===== src/rtl/alu_issue_if.sv =====
// ID-to-EX issue bundle: decoded ID operands, EX/MEM forwarding sources,
// pipeline control and the registered EX-stage issue back out.
interface alu_issue_if #(
  parameter int DATA_W = 32,
  parameter int CNT_W  = 16
);
  logic              in_valid;
  logic [1:0]        alu_op;
  logic [5:0]        funct;
  logic [4:0]        rs_addr;
  logic [4:0]        rt_addr;
  logic [DATA_W-1:0] rs_data;
  logic [DATA_W-1:0] rt_data;
  logic [DATA_W-1:0] imm;
  logic              alu_src;
  logic              ex_regwrite;
  logic              ex_memread;
  logic [4:0]        ex_rd;
  logic [DATA_W-1:0] ex_result;
  logic              mem_regwrite;
  logic [4:0]        mem_rd;
  logic [DATA_W-1:0] mem_result;
  logic              stall;
  logic              flush;
  logic              ex_valid;
  logic [3:0]        alu_control;
  logic [DATA_W-1:0] A;
  logic [DATA_W-1:0] B;
  logic [DATA_W-1:0] store_data;
  logic              illegal;
  logic              load_use;
  logic [CNT_W-1:0]  bubble_cnt;

  modport slave (
    input  in_valid, alu_op, funct, rs_addr, rt_addr, rs_data, rt_data, imm,
           alu_src, ex_regwrite, ex_memread, ex_rd, ex_result,
           mem_regwrite, mem_rd, mem_result, stall, flush,
    output ex_valid, alu_control, A, B, store_data, illegal, load_use,
           bubble_cnt
  );

  modport master (
    output in_valid, alu_op, funct, rs_addr, rt_addr, rs_data, rt_data, imm,
           alu_src, ex_regwrite, ex_memread, ex_rd, ex_result,
           mem_regwrite, mem_rd, mem_result, stall, flush,
    input  ex_valid, alu_control, A, B, store_data, illegal, load_use,
           bubble_cnt
  );
endinterface


===== src/rtl/alu_issue_stage.sv =====
// ALU issue stage: decodes the ID instruction, forwards operands from EX/MEM,
// detects load-use hazards and registers the EX-stage ALU issue.
module alu_issue_stage #(
  parameter int DATA_W = 32,
  parameter int CNT_W  = 16
) (
  input  logic        clk,
  input  logic        rst_n,
  alu_issue_if.slave  bus
);

  localparam logic [3:0] CTL_AND = 4'b0000;
  localparam logic [3:0] CTL_OR  = 4'b0001;
  localparam logic [3:0] CTL_ADD = 4'b0010;
  localparam logic [3:0] CTL_SUB = 4'b0110;
  localparam logic [3:0] CTL_SLT = 4'b0111;

  // Returns {illegal, alu_control}.
  function automatic logic [4:0] decode(input logic [1:0] op, input logic [5:0] fn);
    logic [4:0] res;
    res = {1'b1, CTL_AND};
    case (op)
      2'b00: res = {1'b0, CTL_ADD};
      2'b01: res = {1'b0, CTL_SUB};
      2'b10: begin
        case (fn)
          6'b100000: res = {1'b0, CTL_ADD};
          6'b100010: res = {1'b0, CTL_SUB};
          6'b100100: res = {1'b0, CTL_AND};
          6'b100101: res = {1'b0, CTL_OR};
          6'b101010: res = {1'b0, CTL_SLT};
          default:   res = {1'b1, CTL_AND};
        endcase
      end
      default: res = {1'b1, CTL_AND};
    endcase
    return res;
  endfunction

  function automatic logic [CNT_W-1:0] sat_inc(input logic [CNT_W-1:0] v);
    return (&v) ? v : v + 1'b1;
  endfunction

  // EX wins over MEM; a load in EX has no result yet, so it never forwards.
  function automatic logic [DATA_W-1:0] fwd(
    input logic [4:0]        addr,
    input logic [DATA_W-1:0] rf,
    input logic              ex_wr,
    input logic              ex_rd_mem,
    input logic [4:0]        ex_dst,
    input logic [DATA_W-1:0] ex_val,
    input logic              mem_wr,
    input logic [4:0]        mem_dst,
    input logic [DATA_W-1:0] mem_val
  );
    if (ex_wr && !ex_rd_mem && (ex_dst != 5'd0) && (ex_dst == addr))
      return ex_val;
    else if (mem_wr && (mem_dst != 5'd0) && (mem_dst == addr))
      return mem_val;
    else
      return rf;
  endfunction

  logic [4:0]        w_dec;
  logic              w_dec_illegal;
  logic [3:0]        w_dec_ctl;
  logic [DATA_W-1:0] w_fwd_rs;
  logic [DATA_W-1:0] w_fwd_rt;
  logic [DATA_W-1:0] w_b_next;
  logic              w_load_use;
  logic              w_bubble;
  logic              w_ill_next;

  logic              r_vld_p1;
  logic [3:0]        r_ctl_p1;
  logic [DATA_W-1:0] r_a_p1;
  logic [DATA_W-1:0] r_b_p1;
  logic [DATA_W-1:0] r_sd_p1;
  logic              r_ill_p1;
  logic [CNT_W-1:0]  r_bubble_cnt;

  assign w_dec         = decode(bus.alu_op, bus.funct);
  assign w_dec_illegal = w_dec[4];
  assign w_dec_ctl     = w_dec[3:0];

  assign w_fwd_rs = fwd(bus.rs_addr, bus.rs_data, bus.ex_regwrite, bus.ex_memread,
                        bus.ex_rd, bus.ex_result, bus.mem_regwrite, bus.mem_rd,
                        bus.mem_result);
  assign w_fwd_rt = fwd(bus.rt_addr, bus.rt_data, bus.ex_regwrite, bus.ex_memread,
                        bus.ex_rd, bus.ex_result, bus.mem_regwrite, bus.mem_rd,
                        bus.mem_result);
  assign w_b_next = bus.alu_src ? bus.imm : w_fwd_rt;

  assign w_load_use = bus.in_valid && bus.ex_memread && (bus.ex_rd != 5'd0) &&
                      ((bus.ex_rd == bus.rs_addr) || (bus.ex_rd == bus.rt_addr));
  assign w_bubble   = w_load_use || !bus.in_valid || w_dec_illegal;
  // Only a real instruction that survives the hazard check can be flagged.
  assign w_ill_next = bus.in_valid && !w_load_use && w_dec_illegal;

  // ---- ID -> EX stage boundary ----
  always_ff @(posedge clk or negedge rst_n) begin
    if (!rst_n) begin
      r_vld_p1     <= 1'b0;
      r_ctl_p1     <= 4'b0000;
      r_a_p1       <= '0;
      r_b_p1       <= '0;
      r_sd_p1      <= '0;
      r_ill_p1     <= 1'b0;
      r_bubble_cnt <= '0;
    end else if (bus.flush) begin
      r_vld_p1     <= 1'b0;
      r_ctl_p1     <= 4'b0000;
      r_a_p1       <= '0;
      r_b_p1       <= '0;
      r_sd_p1      <= '0;
      r_ill_p1     <= 1'b0;
      r_bubble_cnt <= sat_inc(r_bubble_cnt);
    end else if (bus.stall) begin
      r_ill_p1     <= 1'b0;
    end else if (w_bubble) begin
      r_vld_p1     <= 1'b0;
      r_ctl_p1     <= 4'b0000;
      r_a_p1       <= '0;
      r_b_p1       <= '0;
      r_sd_p1      <= '0;
      r_ill_p1     <= w_ill_next;
      r_bubble_cnt <= sat_inc(r_bubble_cnt);
    end else begin
      r_vld_p1     <= 1'b1;
      r_ctl_p1     <= w_dec_ctl;
      r_a_p1       <= w_fwd_rs;
      r_b_p1       <= w_b_next;
      r_sd_p1      <= w_fwd_rt;
      r_ill_p1     <= 1'b0;
    end
  end

  assign bus.ex_valid    = r_vld_p1;
  assign bus.alu_control = r_ctl_p1;
  assign bus.A           = r_a_p1;
  assign bus.B           = r_b_p1;
  assign bus.store_data  = r_sd_p1;
  assign bus.illegal     = r_ill_p1;
  assign bus.load_use    = w_load_use;
  assign bus.bubble_cnt  = r_bubble_cnt;

endmodule


===== src/flat_wrapper.sv =====
// flat-port wrapper written by rule: the top's interface ports become plain ports
module alu_issue_stage_flat 
#(
  parameter int DATA_W = 32,
  parameter int CNT_W  = 16
)
  (clk, rst_n, bus_in_valid, bus_alu_op, bus_funct, bus_rs_addr, bus_rt_addr, bus_rs_data, bus_rt_data, bus_imm, bus_alu_src, bus_ex_regwrite, bus_ex_memread, bus_ex_rd, bus_ex_result, bus_mem_regwrite, bus_mem_rd, bus_mem_result, bus_stall, bus_flush, bus_ex_valid, bus_alu_control, bus_A, bus_B, bus_store_data, bus_illegal, bus_load_use, bus_bubble_cnt);
  alu_issue_if #(.DATA_W(DATA_W), .CNT_W(CNT_W)) bus_i ();
  input  logic clk;
  input  logic rst_n;
  input wire logic [$bits(bus_i.in_valid)-1:0] bus_in_valid;
  input wire logic [$bits(bus_i.alu_op)-1:0] bus_alu_op;
  input wire logic [$bits(bus_i.funct)-1:0] bus_funct;
  input wire logic [$bits(bus_i.rs_addr)-1:0] bus_rs_addr;
  input wire logic [$bits(bus_i.rt_addr)-1:0] bus_rt_addr;
  input wire logic [$bits(bus_i.rs_data)-1:0] bus_rs_data;
  input wire logic [$bits(bus_i.rt_data)-1:0] bus_rt_data;
  input wire logic [$bits(bus_i.imm)-1:0] bus_imm;
  input wire logic [$bits(bus_i.alu_src)-1:0] bus_alu_src;
  input wire logic [$bits(bus_i.ex_regwrite)-1:0] bus_ex_regwrite;
  input wire logic [$bits(bus_i.ex_memread)-1:0] bus_ex_memread;
  input wire logic [$bits(bus_i.ex_rd)-1:0] bus_ex_rd;
  input wire logic [$bits(bus_i.ex_result)-1:0] bus_ex_result;
  input wire logic [$bits(bus_i.mem_regwrite)-1:0] bus_mem_regwrite;
  input wire logic [$bits(bus_i.mem_rd)-1:0] bus_mem_rd;
  input wire logic [$bits(bus_i.mem_result)-1:0] bus_mem_result;
  input wire logic [$bits(bus_i.stall)-1:0] bus_stall;
  input wire logic [$bits(bus_i.flush)-1:0] bus_flush;
  output wire logic [$bits(bus_i.ex_valid)-1:0] bus_ex_valid;
  output wire logic [$bits(bus_i.alu_control)-1:0] bus_alu_control;
  output wire logic [$bits(bus_i.A)-1:0] bus_A;
  output wire logic [$bits(bus_i.B)-1:0] bus_B;
  output wire logic [$bits(bus_i.store_data)-1:0] bus_store_data;
  output wire logic [$bits(bus_i.illegal)-1:0] bus_illegal;
  output wire logic [$bits(bus_i.load_use)-1:0] bus_load_use;
  output wire logic [$bits(bus_i.bubble_cnt)-1:0] bus_bubble_cnt;
  assign bus_i.in_valid = bus_in_valid;
  assign bus_i.alu_op = bus_alu_op;
  assign bus_i.funct = bus_funct;
  assign bus_i.rs_addr = bus_rs_addr;
  assign bus_i.rt_addr = bus_rt_addr;
  assign bus_i.rs_data = bus_rs_data;
  assign bus_i.rt_data = bus_rt_data;
  assign bus_i.imm = bus_imm;
  assign bus_i.alu_src = bus_alu_src;
  assign bus_i.ex_regwrite = bus_ex_regwrite;
  assign bus_i.ex_memread = bus_ex_memread;
  assign bus_i.ex_rd = bus_ex_rd;
  assign bus_i.ex_result = bus_ex_result;
  assign bus_i.mem_regwrite = bus_mem_regwrite;
  assign bus_i.mem_rd = bus_mem_rd;
  assign bus_i.mem_result = bus_mem_result;
  assign bus_i.stall = bus_stall;
  assign bus_i.flush = bus_flush;
  assign bus_ex_valid = bus_i.ex_valid;
  assign bus_alu_control = bus_i.alu_control;
  assign bus_A = bus_i.A;
  assign bus_B = bus_i.B;
  assign bus_store_data = bus_i.store_data;
  assign bus_illegal = bus_i.illegal;
  assign bus_load_use = bus_i.load_use;
  assign bus_bubble_cnt = bus_i.bubble_cnt;
  alu_issue_stage #(.DATA_W(DATA_W), .CNT_W(CNT_W)) u_core (.clk(clk), .rst_n(rst_n), .bus(bus_i));
endmodule

===== config.mk =====
export PLATFORM = asap7
export DESIGN_NAME = alu_issue_stage_flat
export DESIGN_NICKNAME = d
export VERILOG_FILES = /design/src/rtl/alu_issue_if.sv /design/src/rtl/alu_issue_stage.sv /design/src/flat_wrapper.sv
export SDC_FILE = /design/constraint.sdc
export NUM_CORES = 1
export LEC_CHECK = 0
export ABC_AREA = 1
export BUFFER_PORTS_ARGS = -buffer_cell BUFx2_ASAP7_75t_R
export CAP_MARGIN = 10
export CORE_ASPECT_RATIO = 0.6
export CORE_UTILIZATION = 40
export CORNER = BC
export DETAILED_ROUTE_END_ITERATION = 16
export PLACE_DENSITY = 0.65
export SKIP_LAST_GASP = 1
export SLEW_MARGIN = 20
export SYNTH_ARGS = -nofsm -noshare
export SYNTH_HDL_FRONTEND = slang
export SYNTH_SLANG_ARGS = --single-unit

===== constraint.sdc =====
# times in ps, capacitances in fF
create_clock -name clk -period 315 [get_ports clk]
set_input_delay 31.5 -clock clk [delete_from_list [all_inputs] [get_ports clk]]
set_output_delay 31.5 -clock clk [all_outputs]
set_load 0.5 [all_outputs]

== After elaboration in Yosys (flattened, before gate mapping) ==
Index checks and enable logic that the tools add are counted.
Storage, ports and cells
  bits in registers: 118
  bits of input ports: 197
  output and inout bits: 119
  logic and storage cells: 73
Operators by class
  add/subtract/negate cells: 1
  equal/unequal tests: 12
  mux-type cells: 29
  reductions and logical operators: 24
Operator list (count)
  $mux 32: 14
  $mux 16: 4
  $eq 6x6->1 const B: 5
  $pmux 5 s5: 1
  $eq 5x5->1: 4
  $add 16x1->16 const B: 1
  $reduce_and 16->1: 1
  $pmux 5 s3: 1
  $logic_and 1x1->1: 12
  $mux 4: 3
  $reduce_bool 5->1: 2
  $mux 1: 6
  $logic_not 1->1: 3
  $logic_or 1x1->1: 3
  $eq 2x1->1 const B: 1
  $eq 2x2->1 const B: 1
  $logic_not 2->1: 1
  $ne 2x1->1 const B: 1
  $reduce_and 2->1: 1
  $reduce_bool 2->1: 1

== Depth between registers and ports, before layout ==
Gate-level depths: netlist (run 1).
  word-level depth: 9
  gate-level depth with buffers: 11
  depth with buffers taken out: 10

== Worst setup path after synthesis (run 1) ==
OpenSTA, ideal clock, no wires.
  path type: flip-flop to flip-flop
  from: register u_core.r_bubble_cnt[0] (netlist: u_core.bus.bubble_cnt[0])
  to: register u_core.r_bubble_cnt[3] (netlist: u_core.bus.bubble_cnt[3])
  library setup time: 15.0 ps
  arrival: 225.1 ps
  required time: 300.0 ps
  setup slack: 74.8 ps
  cell stages (with the launch flop): 10
  path buffers: 1
  period minus slack after synthesis: 240.2 ps
  path through: DFFASRHQNx1 -> NOR2x1 -> NAND2x1 -> NOR2x1 -> NAND3x1 -> NOR2x1 -> NAND3x2 -> BUFx3 -> NAND3x1 -> NAND2x1
On the way
  word-level cells in the longest chain between the ends: 5
  elaborated cells on any way between the ends: 6
  classes of those cells: 1 x add/sub; 4 x mux; 1 x reduce/logical
Ends and longest elaborated chain
  start, declared: line alu_issue_stage.sv:80  | logic [CNT_W-1:0] r_bubble_cnt;
  start signal, assigned: line alu_issue_stage.sv:117  | r_bubble_cnt <= sat_inc(r_bubble_cnt);
  start signal, assigned: line alu_issue_stage.sv:127  | r_bubble_cnt <= sat_inc(r_bubble_cnt);
  $add 16x1->16 or $reduce_and 16->1 (tied branches): line alu_issue_stage.sv:41  | return (&v) ? v : v + 1'b1;
  $mux 16 (*): line alu_issue_stage.sv:41
  $mux 16: line alu_issue_stage.sv:120  | end else if (w_bubble) begin
  $mux 16: line alu_issue_stage.sv:118  | end else if (bus.stall) begin
  $mux 16 (*): line alu_issue_stage.sv:110  | end else if (bus.flush) begin
Every way passes the cells marked *; elsewhere a longest branch is shown, timed or not. The select of a mux whose other input is x is not followed.
A chain may end at the register's enable or synchronous reset.

== Worst setup path in the final report (run 1) ==
  from: register u_core.r_bubble_cnt[0] (netlist: u_core.bus.bubble_cnt[0])
  to: register u_core.r_bubble_cnt[8] (netlist: u_core.bus.bubble_cnt[8])
The elaborated chain is that of the path after synthesis.

==> run_results.csv, run 1 <==
group,metric,value,unit
run_status,status,"finished clean",
clocking,numCtsBuffers,17,
power_and_ir_drop,switching_power,0.0005595,W
die,dieArea,420.3,um^2
yosys,syn_inst,1120,
die,pin_count,316,
power_and_ir_drop,power.leakage,100.6,nW
yosys,ys_warn_count,1,
flow_run,maxCapViolations,0,
power_and_ir_drop,cellPowerDensity,9954,nW/um^2
yosys,netlist_area,136.1,um^2
die,die_w,25.81,um
drt,drt-m2-wl,1493,um
grt,grt_overflow_total,0,
drt,drt_wl_total,3857,um
drt,wire_per_inst,2.233,um
power_and_ir_drop,combPwrFrac,26.4,%
layout,fill_cells,1813,
layout,antenna_cells,0,
layout,multi_input_area,76.85,um^2
drt,dr.pass1.iters,4,
clocking,clkTransAtPathRegs,10,ps
worst_setup_path,required,366,ps
power_and_ir_drop,intPower,0.001217,W
clocking,numClockSinks,117,
sta,slew_viol_final,0,
hold_path,hold_class,"in2reg",
worst_setup_path,cp-start-kind,"flop",
sta,fmax,3629,MHz
layout,syn_to_final_growth,31.18,%
worst_setup_path,criticalPathCategory,"reg2reg",
worst_setup_path,end_kind,"flop",
clocking,root_buffer,"BUFx8",
die,die_y,16.29,um
sta,clock_skew,5.781,ps
placed_design,portBuffers,314,
sta,tns,0,ps
sta,post-route-min-period,275.5,ps
grt,first_global_vias,10790,
power_and_ir_drop,netSwitchingFraction,31.49,%
clocking,cts_tree,"built",
sta,worst_pin_slew,198.9,ps
layout,drive_gt1_share,32.41,%
die,core,333.6,um^2
yosys,ys_seq_area_share,32.60,%
die,num_rows,52,
drt,drc,0,
clocking,htreeDepth,4,
layout,fin_nets,1808,
power_and_ir_drop,clockPowerShare,50.9,%
drt,wl_m3,1639,um
sta,finalHoldViolCount,0,
placed_design,hpwlAfterDp,2907,um
drt,dr_wl_m4,482,um
worst_setup_path,cp_data_arrival_time,326,ps
placed_design,gp_congestion,0.5746,
grt,grt_start_max_net_pins,65,
sta,rsz0062_at_grt,"no",
power_and_ir_drop,vdd_drop_max,4.265,mV
drt,vias,11430,
clocking,cts_max_path_buffers,2,
yosys,ys_seq_elements,117,
sta,timing.final.crit_share,87.47,%
drt,drt_iter0_drc,116,
sta,setup_viol,0,
yosys,synth_cell_types,27,
drt,via_per_inst,6.616,
clocking,clock_latency,61,ps
sta,relSlewSlack,37.83,%
power_and_ir_drop,power,0.001777,W
clocking,cts_setup_buffers,0,
die,start_util,40.79,%
drt,antenna_left,0,
grt,grtUsageTotal,11.17,%
layout,register_area,44.35,um^2
yosys,syn_avg_cell_area,0.1215,um^2
grt,grt_pass1_wl,5810,um
worst_setup_path,cp_max_fo,15,
power_and_ir_drop,seq_power_share,22.6,%
## area by class of cell
type	count	share of cell area [%]
clock buffer	30	4.003
clock inverter	1	0.04084
inverter	238	5.873
multi-input combinational	703	43.06
sequential	117	24.85
tap	104	1.699
tie	118	2.892
timing repair buffer	416	17.59
## path summary, 6_finish.rpt
kind	cells after the start	from	slack [ps]	end
max	9	u_core.bus.bubble_cnt[0]	39	u_core.bus.bubble_cnt[8]
min	5	bus_imm[23]	2	u_core.bus.B[23]
max reg2reg	9	u_core.bus.bubble_cnt[0]	39	u_core.bus.bubble_cnt[8]
min reg2reg	1	u_core.bus.store_data[31]	40	u_core.bus.store_data[31]
max in group asynchronous	6	rst_n	213	u_core.bus.B[0]
min in group asynchronous	5	rst_n	10	u_core.bus.alu_control[1]
## timing repair
action                    in CTS  in global routing
resized for setup              0                  0
hold endpoints to repair     118                  0
hold buffers                  78                  0
## cell usage after synthesis, drive strengths merged
cell type	instances	area share [%]
TIELO	1	0.032
OR5	1	0.086
NAND2	289	19
NAND3	52	6.2
TIEHI	1	0.032
AOI21	69	5.9
NOR2	29	1.9
AND4	1	0.075
OAI21	145	12
AND2	34	2.2
BUF	60	3.4
XOR2	27	3.2
OA21	2	0.15
NOR3	3	0.45
OAI22	35	3.8
DFFASRHQN	117	33
INV	238	7.7
AO21	5	0.32
XNOR2	6	0.71
AO32	1	0.086
AND3	4	0.26
## power groups by stage
stage          logic, W  clock network (W)  registers (W)
2_1_floorplan  0.000300                  0       0.000406
3_3_place_gp   0.000445                  0       0.000408
3_5_place_dp   0.000446                  0       0.000408
4_1_cts        0.000471           0.000911       0.000402
5_1_grt        0.000492           0.000935       0.000403
6_report       0.000470           0.000905       0.000402
## worst max-delay path: stages, from the launching register on
cell	delay [ps]
DFFASRHQNx1	52
NOR2x1	24
NAND2x1	26
NOR2x1	23
NAND3x1	18
NOR2x1	23
NAND3x2	34
INVx3	33
OAI21x1	20
NAND2x1	9
## metal layers
layer  part of all wire [%]  vias up  GRT usage, %
M4                       12      219         4.307
M2                       39     6082         26.48
M1                        -     4290             -
M6                        0        0             0
M7                        0        -             0
M5                      6.2        0         4.502
M3                       42      834         19.82
## through the flow
step / cells / hold WS, ps / setup WS (ps) / instance area (um^2) / util (%)
6_report: 1727 / 1.688 / 39.46 / 178.5 / 53.51
5_1_grt: 1727 / 0.1677 / 29.85 / 178.5 / 53.51
4_1_cts: 1727 / 0.01209 / 44.46 / 178.5 / 53.51
3_5_place_dp: 1618 / 27.58 / 49.58 / 165.6 / 49.64
3_3_place_gp: 1618 / 28.71 / 55.76 / 165.6 / 49.64
2_1_floorplan: 1236 / 14.60 / 74.84 / 141.1 / -
## logic make-up (layout without fill, tap and decap cells)
family,after synthesis,after routing,share of synthesized area (%)
compound gates,257,257,22.65
simple gates,413,413,29.73
other cells,2,118,0.06429
xor+xnor,33,33,3.890
flops,117,117,32.60
buf+inv,298,685,11.07
## placed cells by master (no fill, tap or decap), drive strengths merged
cell and instances:
DFFASRHQN 117, AND3 4, TIELO 1, NOR2 29, AOI21 69, OAI22 35
OA21 2, AND2 34, INV 239, NAND3 52, XOR2 27, XNOR2 6
OAI21 145, AO32 1, NOR3 3, BUF 446, TIEHI 117, NAND2 289
AO21 5, AND4 1, OR5 1
## state kept, by name, summed over array words and instances (netlist names)
signal                  flops
u_core.bus.ex_valid         1
u_core.bus.A               32
u_core.bus.bubble_cnt      16
u_core.bus.alu_control      3
u_core.bus.B               32
u_core.bus.store_data      32
u_core.bus.illegal          1
Power figures use the tool's default switching activity.
==> run 2, diff against run 1 <==
--- a/config.mk
+++ b/config.mk
@@ -11,2 +11,3 @@
 export CORE_ASPECT_RATIO = 0.6
+export CORE_MARGIN = 1
 export CORE_UTILIZATION = 40
==> constraint.sdc (replaced) <==
# times in ps, capacitances in fF
create_clock -name clk -period 315 [get_ports clk]
set_input_delay 63 -clock clk [delete_from_list [all_inputs] [get_ports clk]]
set_output_delay 63 -clock clk [all_outputs]
set_load 0.5 [all_outputs]
==> run_results.csv, run 2 (synthesized netlist as in run 1, its figures left out) <==
group,metric,value,unit
run_status,status,"finished clean",
drt,drt_iter0_drc,139,
layout,fin_cells,1655,
drt,wire_per_inst,2.302,um
layout,final_common_cell,"BUFx2",
worst_setup_path,cp-start-kind,"flop",
worst_setup_path,end_kind,"flop",
die,core,333.6,um^2
die,num_rows,52,
sta,fin_ws,56.50,ps
worst_setup_path,cp_data_arrival_time,301,ps
power_and_ir_drop,netSwitchingFraction,32.00,%
sta,holdWs,5.291,ps
clocking,hold_buffers,0,
drt,drt_wl_total,3810,um
sta,timing.final.crit_share,82.06,%
power_and_ir_drop,clockPowerShare,52.1,%
die,start_util,40.79,%
drt,dr.pass1.iters,4,
hold_path,hold_class,"in2async",
placed_design,hpwlAfterDp,2973,um
sta,tns,0,ps
grt,grt_overflow_total,0,
worst_setup_path,ff2ff_path_depth,9,
worst_setup_path,reg2reg_slack,57,ps
clocking,clock_latency,60,ps
power_and_ir_drop,switching_power,0.0005670,W
worst_setup_path,rr_startpoint,"u_core.bus.bubble_cnt[0]",
worst_setup_path,path_buf_inv,1,
drt,vias,11190,
sta,slew_viol_final,0,
worst_setup_path,cp_slowest_cell,"DFFASRHQNx1",
flow_run,maxCapViolations,0,
placed_design,gp_congestion,0.5716,
power_and_ir_drop,combPwrFrac,25.2,%
sta,setup_viol,0,
sta,worst_pin_slew,146.3,ps
power_and_ir_drop,cellPowerDensity,10200,nW/um^2
power_and_ir_drop,power.leakage,98.41,nW
layout,syn_to_final_growth,27.67,%
die,dieArea,420.3,um^2
worst_setup_path,crit_chain,"NOR2x1, NAND2x1, NOR2x1, NAND3x1, NOR2x1, NAND3x2, BUFx6f, NAND3x1, NAND2x1",
die,pin_count,316,
layout,layout_common_cells,"315 x BUFx2, 286 x NAND2x1, 235 x INVx1",
layout,final_util,52.07,%
power_and_ir_drop,intPower,0.001205,W
power_and_ir_drop,seq_power_share,22.7,%
clocking,htreeDepth,4,
sta,clock_skew,5.739,ps
placed_design,placed_cells,1624,
layout,antenna_cells,0,
sta,post-route-min-period,258.5,ps
worst_setup_path,path_delay_family,"simple AND/OR/NAND/NOR gates",
clocking,numClockSinks,117,
clocking,numCtsBuffers,17,
clocking,clkTransAtPathRegs,9,ps
grt,grt_pass1_wl,5708,um
clocking,ctsResizeCount,0,
placed_design,portBuffers,314,
drt,via_per_inst,6.760,
sta,finalHoldViolCount,0,
drt,antenna_left,0,
sta,rsz0062_at_grt,"no",
worst_setup_path,slowest_delay,53,ps
worst_setup_path,criticalPathCategory,"reg2reg",
die,die_y,16.29,um
layout,fin_nets,1736,
clocking,cts_tree,"built",
worst_setup_path,r2r-end,"u_core.bus.bubble_cnt[7]",
sta,relSlewSlack,54.27,%
layout,drive_gt1_share,29.27,%
die,die_w,25.81,um
power_and_ir_drop,vdd_drop_max,3.596,mV
worst_setup_path,required,358,ps
worst_setup_path,cp_max_fo,13,
placed_design,post-place-ws,46.20,ps
grt,grt_start_max_net_pins,65,
clocking,cts_max_path_buffers,2,
worst_setup_path,crit_top_cell,"NOR2x1",
clocking,cts_setup_buffers,0,
drt,drc,0,
clocking,root_buffer,"BUFx8",
grt,first_global_vias,10510,
sta,fmax,3868,MHz
grt,grtUsageTotal,10.97,%
[run 2: changes by cell type in the layout (fill, tap and decap cells not counted)]
cell / delta
BUFx3: +2
INVx4: +2
INVx3: +2
BUFx8: -2
BUFx6f: +4
BUFx12: +2
BUFx2: -82
[run 2: worst max path at each step]
stage	start	to	slack, ps	depth (start not counted)
floorplan	bus_funct[4]	u_core.bus.bubble_cnt[6]	69	11
detailed placement	bus_ex_rd[4]	u_core.bus.A[5]	46	11
CTS	u_core.bus.bubble_cnt[0]	u_core.bus.bubble_cnt[7]	60	9
global route	u_core.bus.bubble_cnt[0]	u_core.bus.bubble_cnt[7]	48	9
global placement	bus_ex_rd[4]	u_core.bus.A[8]	50	11
finish	u_core.bus.bubble_cnt[0]	u_core.bus.bubble_cnt[7]	57	9
[run 2: power groups by stage]
stage               Sequential [W]  Clock [W]  Combinational (W)
global placement          0.000408          0           0.000447
CTS                       0.000402   0.000929           0.000449
finish                    0.000403   0.000923           0.000447
global route              0.000404   0.000949           0.000469
floorplan                 0.000406          0           0.000300
detailed placement        0.000409          0           0.000448
[run 2: final cells by class]
cell class	count	area (um^2)
fillers	1823	159.9
multi-input cells	703	76.85
flip-flops and latches	117	44.35
repair buffers	344	26.46
inverters	238	10.48
clock buffers	26	6.969
tie cells	118	5.161
well taps	104	3.033
clock inverters	5	0.3937
[run 2: routing by layer]
layer | vias to the layer above | routed length [um] | track usage (%)
M6 | 0 | 0 | 0
M5 | 0 | 224 | 3.887
M2 | 6026 | 1485 | 26.19
M3 | 803 | 1627 | 19.53
M1 | 4146 | - | -
M7 | - | 0 | 0
M4 | 213 | 473 | 4.481
[run 2: metrics by stage]
| stage | area (um^2) | power (W) |
|---|---|---|
| detailed placement | 166.3 | 0.0008564 |
| global route | 173.7 | 0.001821 |
| finish | 173.7 | 0.001772 |
| global placement | 166.3 | 0.0008552 |
| CTS | 173.7 | 0.001780 |
| floorplan | 141.1 | 0.0007060 |
[run 2: worst reg2reg max path, stage by stage (launching register included)]
cell and delay (ps):
DFFASRHQNx1 53, NOR2x1 24, NAND2x1 27, NOR2x1 25, NAND3x1 21, NOR2x1 23
NAND3x2 19, BUFx6f 22, NAND3x1 17, NAND2x1 9
==> run 3, diff against run 2 <==
clock period = 245 ps   (was 315 ps; I/O delays follow)
==> run_results.csv, run 3 (synthesized netlist as in run 1, its figures left out) <==
group,metric,value,unit
placed_design,hpwlAfterDp,3070,um
grt,grt_start_max_net_pins,65,
layout,final_util,53.30,%
worst_setup_path,cp-start-kind,"flop",
drt,vias,11320,
clocking,cts_setup_buffers,0,
drt,drt_wl_total,3873,um
layout,register_area,44.35,um^2
placed_design,gp_congestion,0.5889,
drt,via_per_inst,6.693,
grt,grtUsageTotal,11.28,%
layout,syn_to_final_growth,30.67,%
clocking,numClockSinks,117,
die,dieArea,420.3,um^2
worst_setup_path,required,288,ps
clocking,clkTransAtPathRegs,9,ps
power_and_ir_drop,cellPowerDensity,12860,nW/um^2
power_and_ir_drop,power.leakage,104.1,nW
drt,drt_iter0_drc,216,
hold_path,hold_class,"in2async",
layout,final_area,177.8,um^2
placed_design,portBuffers,314,
worst_setup_path,r2r-end,"u_core.bus.bubble_cnt[1]",
placed_design,post-place-ws,-1.698,ps
layout,layout_common_cells,"316 x BUFx2, 286 x NAND2x1, 235 x INVx1",
die,core,333.6,um^2
sta,fmax,4438,MHz
layout,fin_nets,1772,
flow_run,maxCapViolations,0,
worst_setup_path,cp_data_arrival_time,268,ps
placed_design,placed_cells,1659,
layout,multi_input_area,76.85,um^2
sta,rsz0062_at_grt,"no",
clocking,root_buffer,"BUFx8",
sta,post-route-min-period,225.3,ps
worst_setup_path,reg2reg_slack,20,ps
worst_setup_path,criticalPathCategory,"reg2reg",
sta,slew_viol_final,0,
sta,setup_viol,0,
sta,clock_skew,3.322,ps
clocking,numCtsBuffers,17,
sta,relSlewSlack,57.06,%
layout,antenna_cells,0,
drt,drc,0,
grt,grt_pass1_wl,5883,um
sta,finalHoldViolCount,0,
clocking,ctsResizeCount,0,
layout,fin_cells,1691,
die,num_rows,52,
clocking,cts_max_path_buffers,2,
sta,timing.final.crit_share,91.97,%
grt,grt_overflow_total,0,
die,die_y,16.29,um
layout,drive_gt1_share,30.88,%
layout,fill_cells,1809,
drt,dr.pass1.iters,4,
layout,final_common_cell,"BUFx2",
clocking,clock_latency,59,ps
clocking,htreeDepth,4,
clocking,cts_tree,"built",
clocking,hold_buffers,1,
grt,first_global_vias,10730,
worst_setup_path,rr_startpoint,"u_core.bus.bubble_cnt[4]",
worst_setup_path,end_kind,"flop",
die,die_w,25.81,um
placed_design,dpl_cell_area,170.4,um^2
die,start_util,40.79,%
die,pin_count,316,
drt,antenna_left,0,
sta,holdWs,7.827,ps
sta,worst_pin_slew,137.4,ps
run_status,status,"finished clean",
drt,wire_per_inst,2.290,um
power_and_ir_drop,vdd_drop_max,5.590,mV
worst_setup_path,cp_max_fo,6,
worst_setup_path,ff2ff_path_depth,9,
sta,fin_ws,19.68,ps
-- run 3: changes by cell type in the layout (fill, tap and decap cells not counted), sizes merged --
cell / change
BUF: +36
-- run 3: critical path: stages, from the launching register on --
cell and delay (ps):
DFFASRHQNx1 52, NOR2x1 19, NAND3x1 13, NOR2x1 15
NAND3x1 16, NOR2x1 23, NAND3x2 21, BUFx3 25
NAND3x1 12, NAND2x1 10
-- run 3: stage by stage --
stage	setup TNS, ps	total power, W
global route	0	0.002354
floorplan	0	0.0009077
CTS	0	0.002297
detailed placement	-7.362	0.001119
finish	0	0.002287
global placement	0	0.001116
-- run 3: power breakdown --
| group | internal (W) | switching [W] | total (W) |
|---|---|---|---|
| registers | 0.000489 | 0.0000265 | 0.000516 |
| clock network | 0.000806 | 0.000370 | 0.00118 |
| logic | 0.000259 | 0.000337 | 0.000596 |
-- run 3: final cells by class --
cell class,count,share of cell area (%)
well taps,104,1.706
flip-flops and latches,117,24.95
repair buffers,380,17.21
clock buffers,26,3.887
inverters,238,5.896
multi-input cells,703,43.23
clock inverters,5,0.2296
tie cells,118,2.903
-- run 3: worst max path at each step --
| stage | start | to | cells past startpoint |
|---|---|---|---|
| 2_1_floorplan | u_core.bus.bubble_cnt[0] | u_core.bus.bubble_cnt[3] | 9 |
| 3_3_place_gp | bus_ex_rd[0] | u_core.bus.store_data[10] | 9 |
| 3_5_place_dp | bus_ex_rd[4] | u_core.bus.A[8] | 9 |
| 4_1_cts | u_core.bus.bubble_cnt[4] | u_core.bus.bubble_cnt[1] | 9 |
| 5_1_grt | u_core.bus.bubble_cnt[4] | u_core.bus.bubble_cnt[1] | 9 |
| 6_report | u_core.bus.bubble_cnt[4] | u_core.bus.bubble_cnt[1] | 9 |
-- run 3: metal layers --
metal  track usage [%]  wire length [um]  up-vias
M7                   0                 0        -
M3               19.62              1660      798
M6                   0                 0        0
M1                   -                 -     4218
M5               3.936               224        0
M2               27.08              1508     6080
M4               5.084               479      222
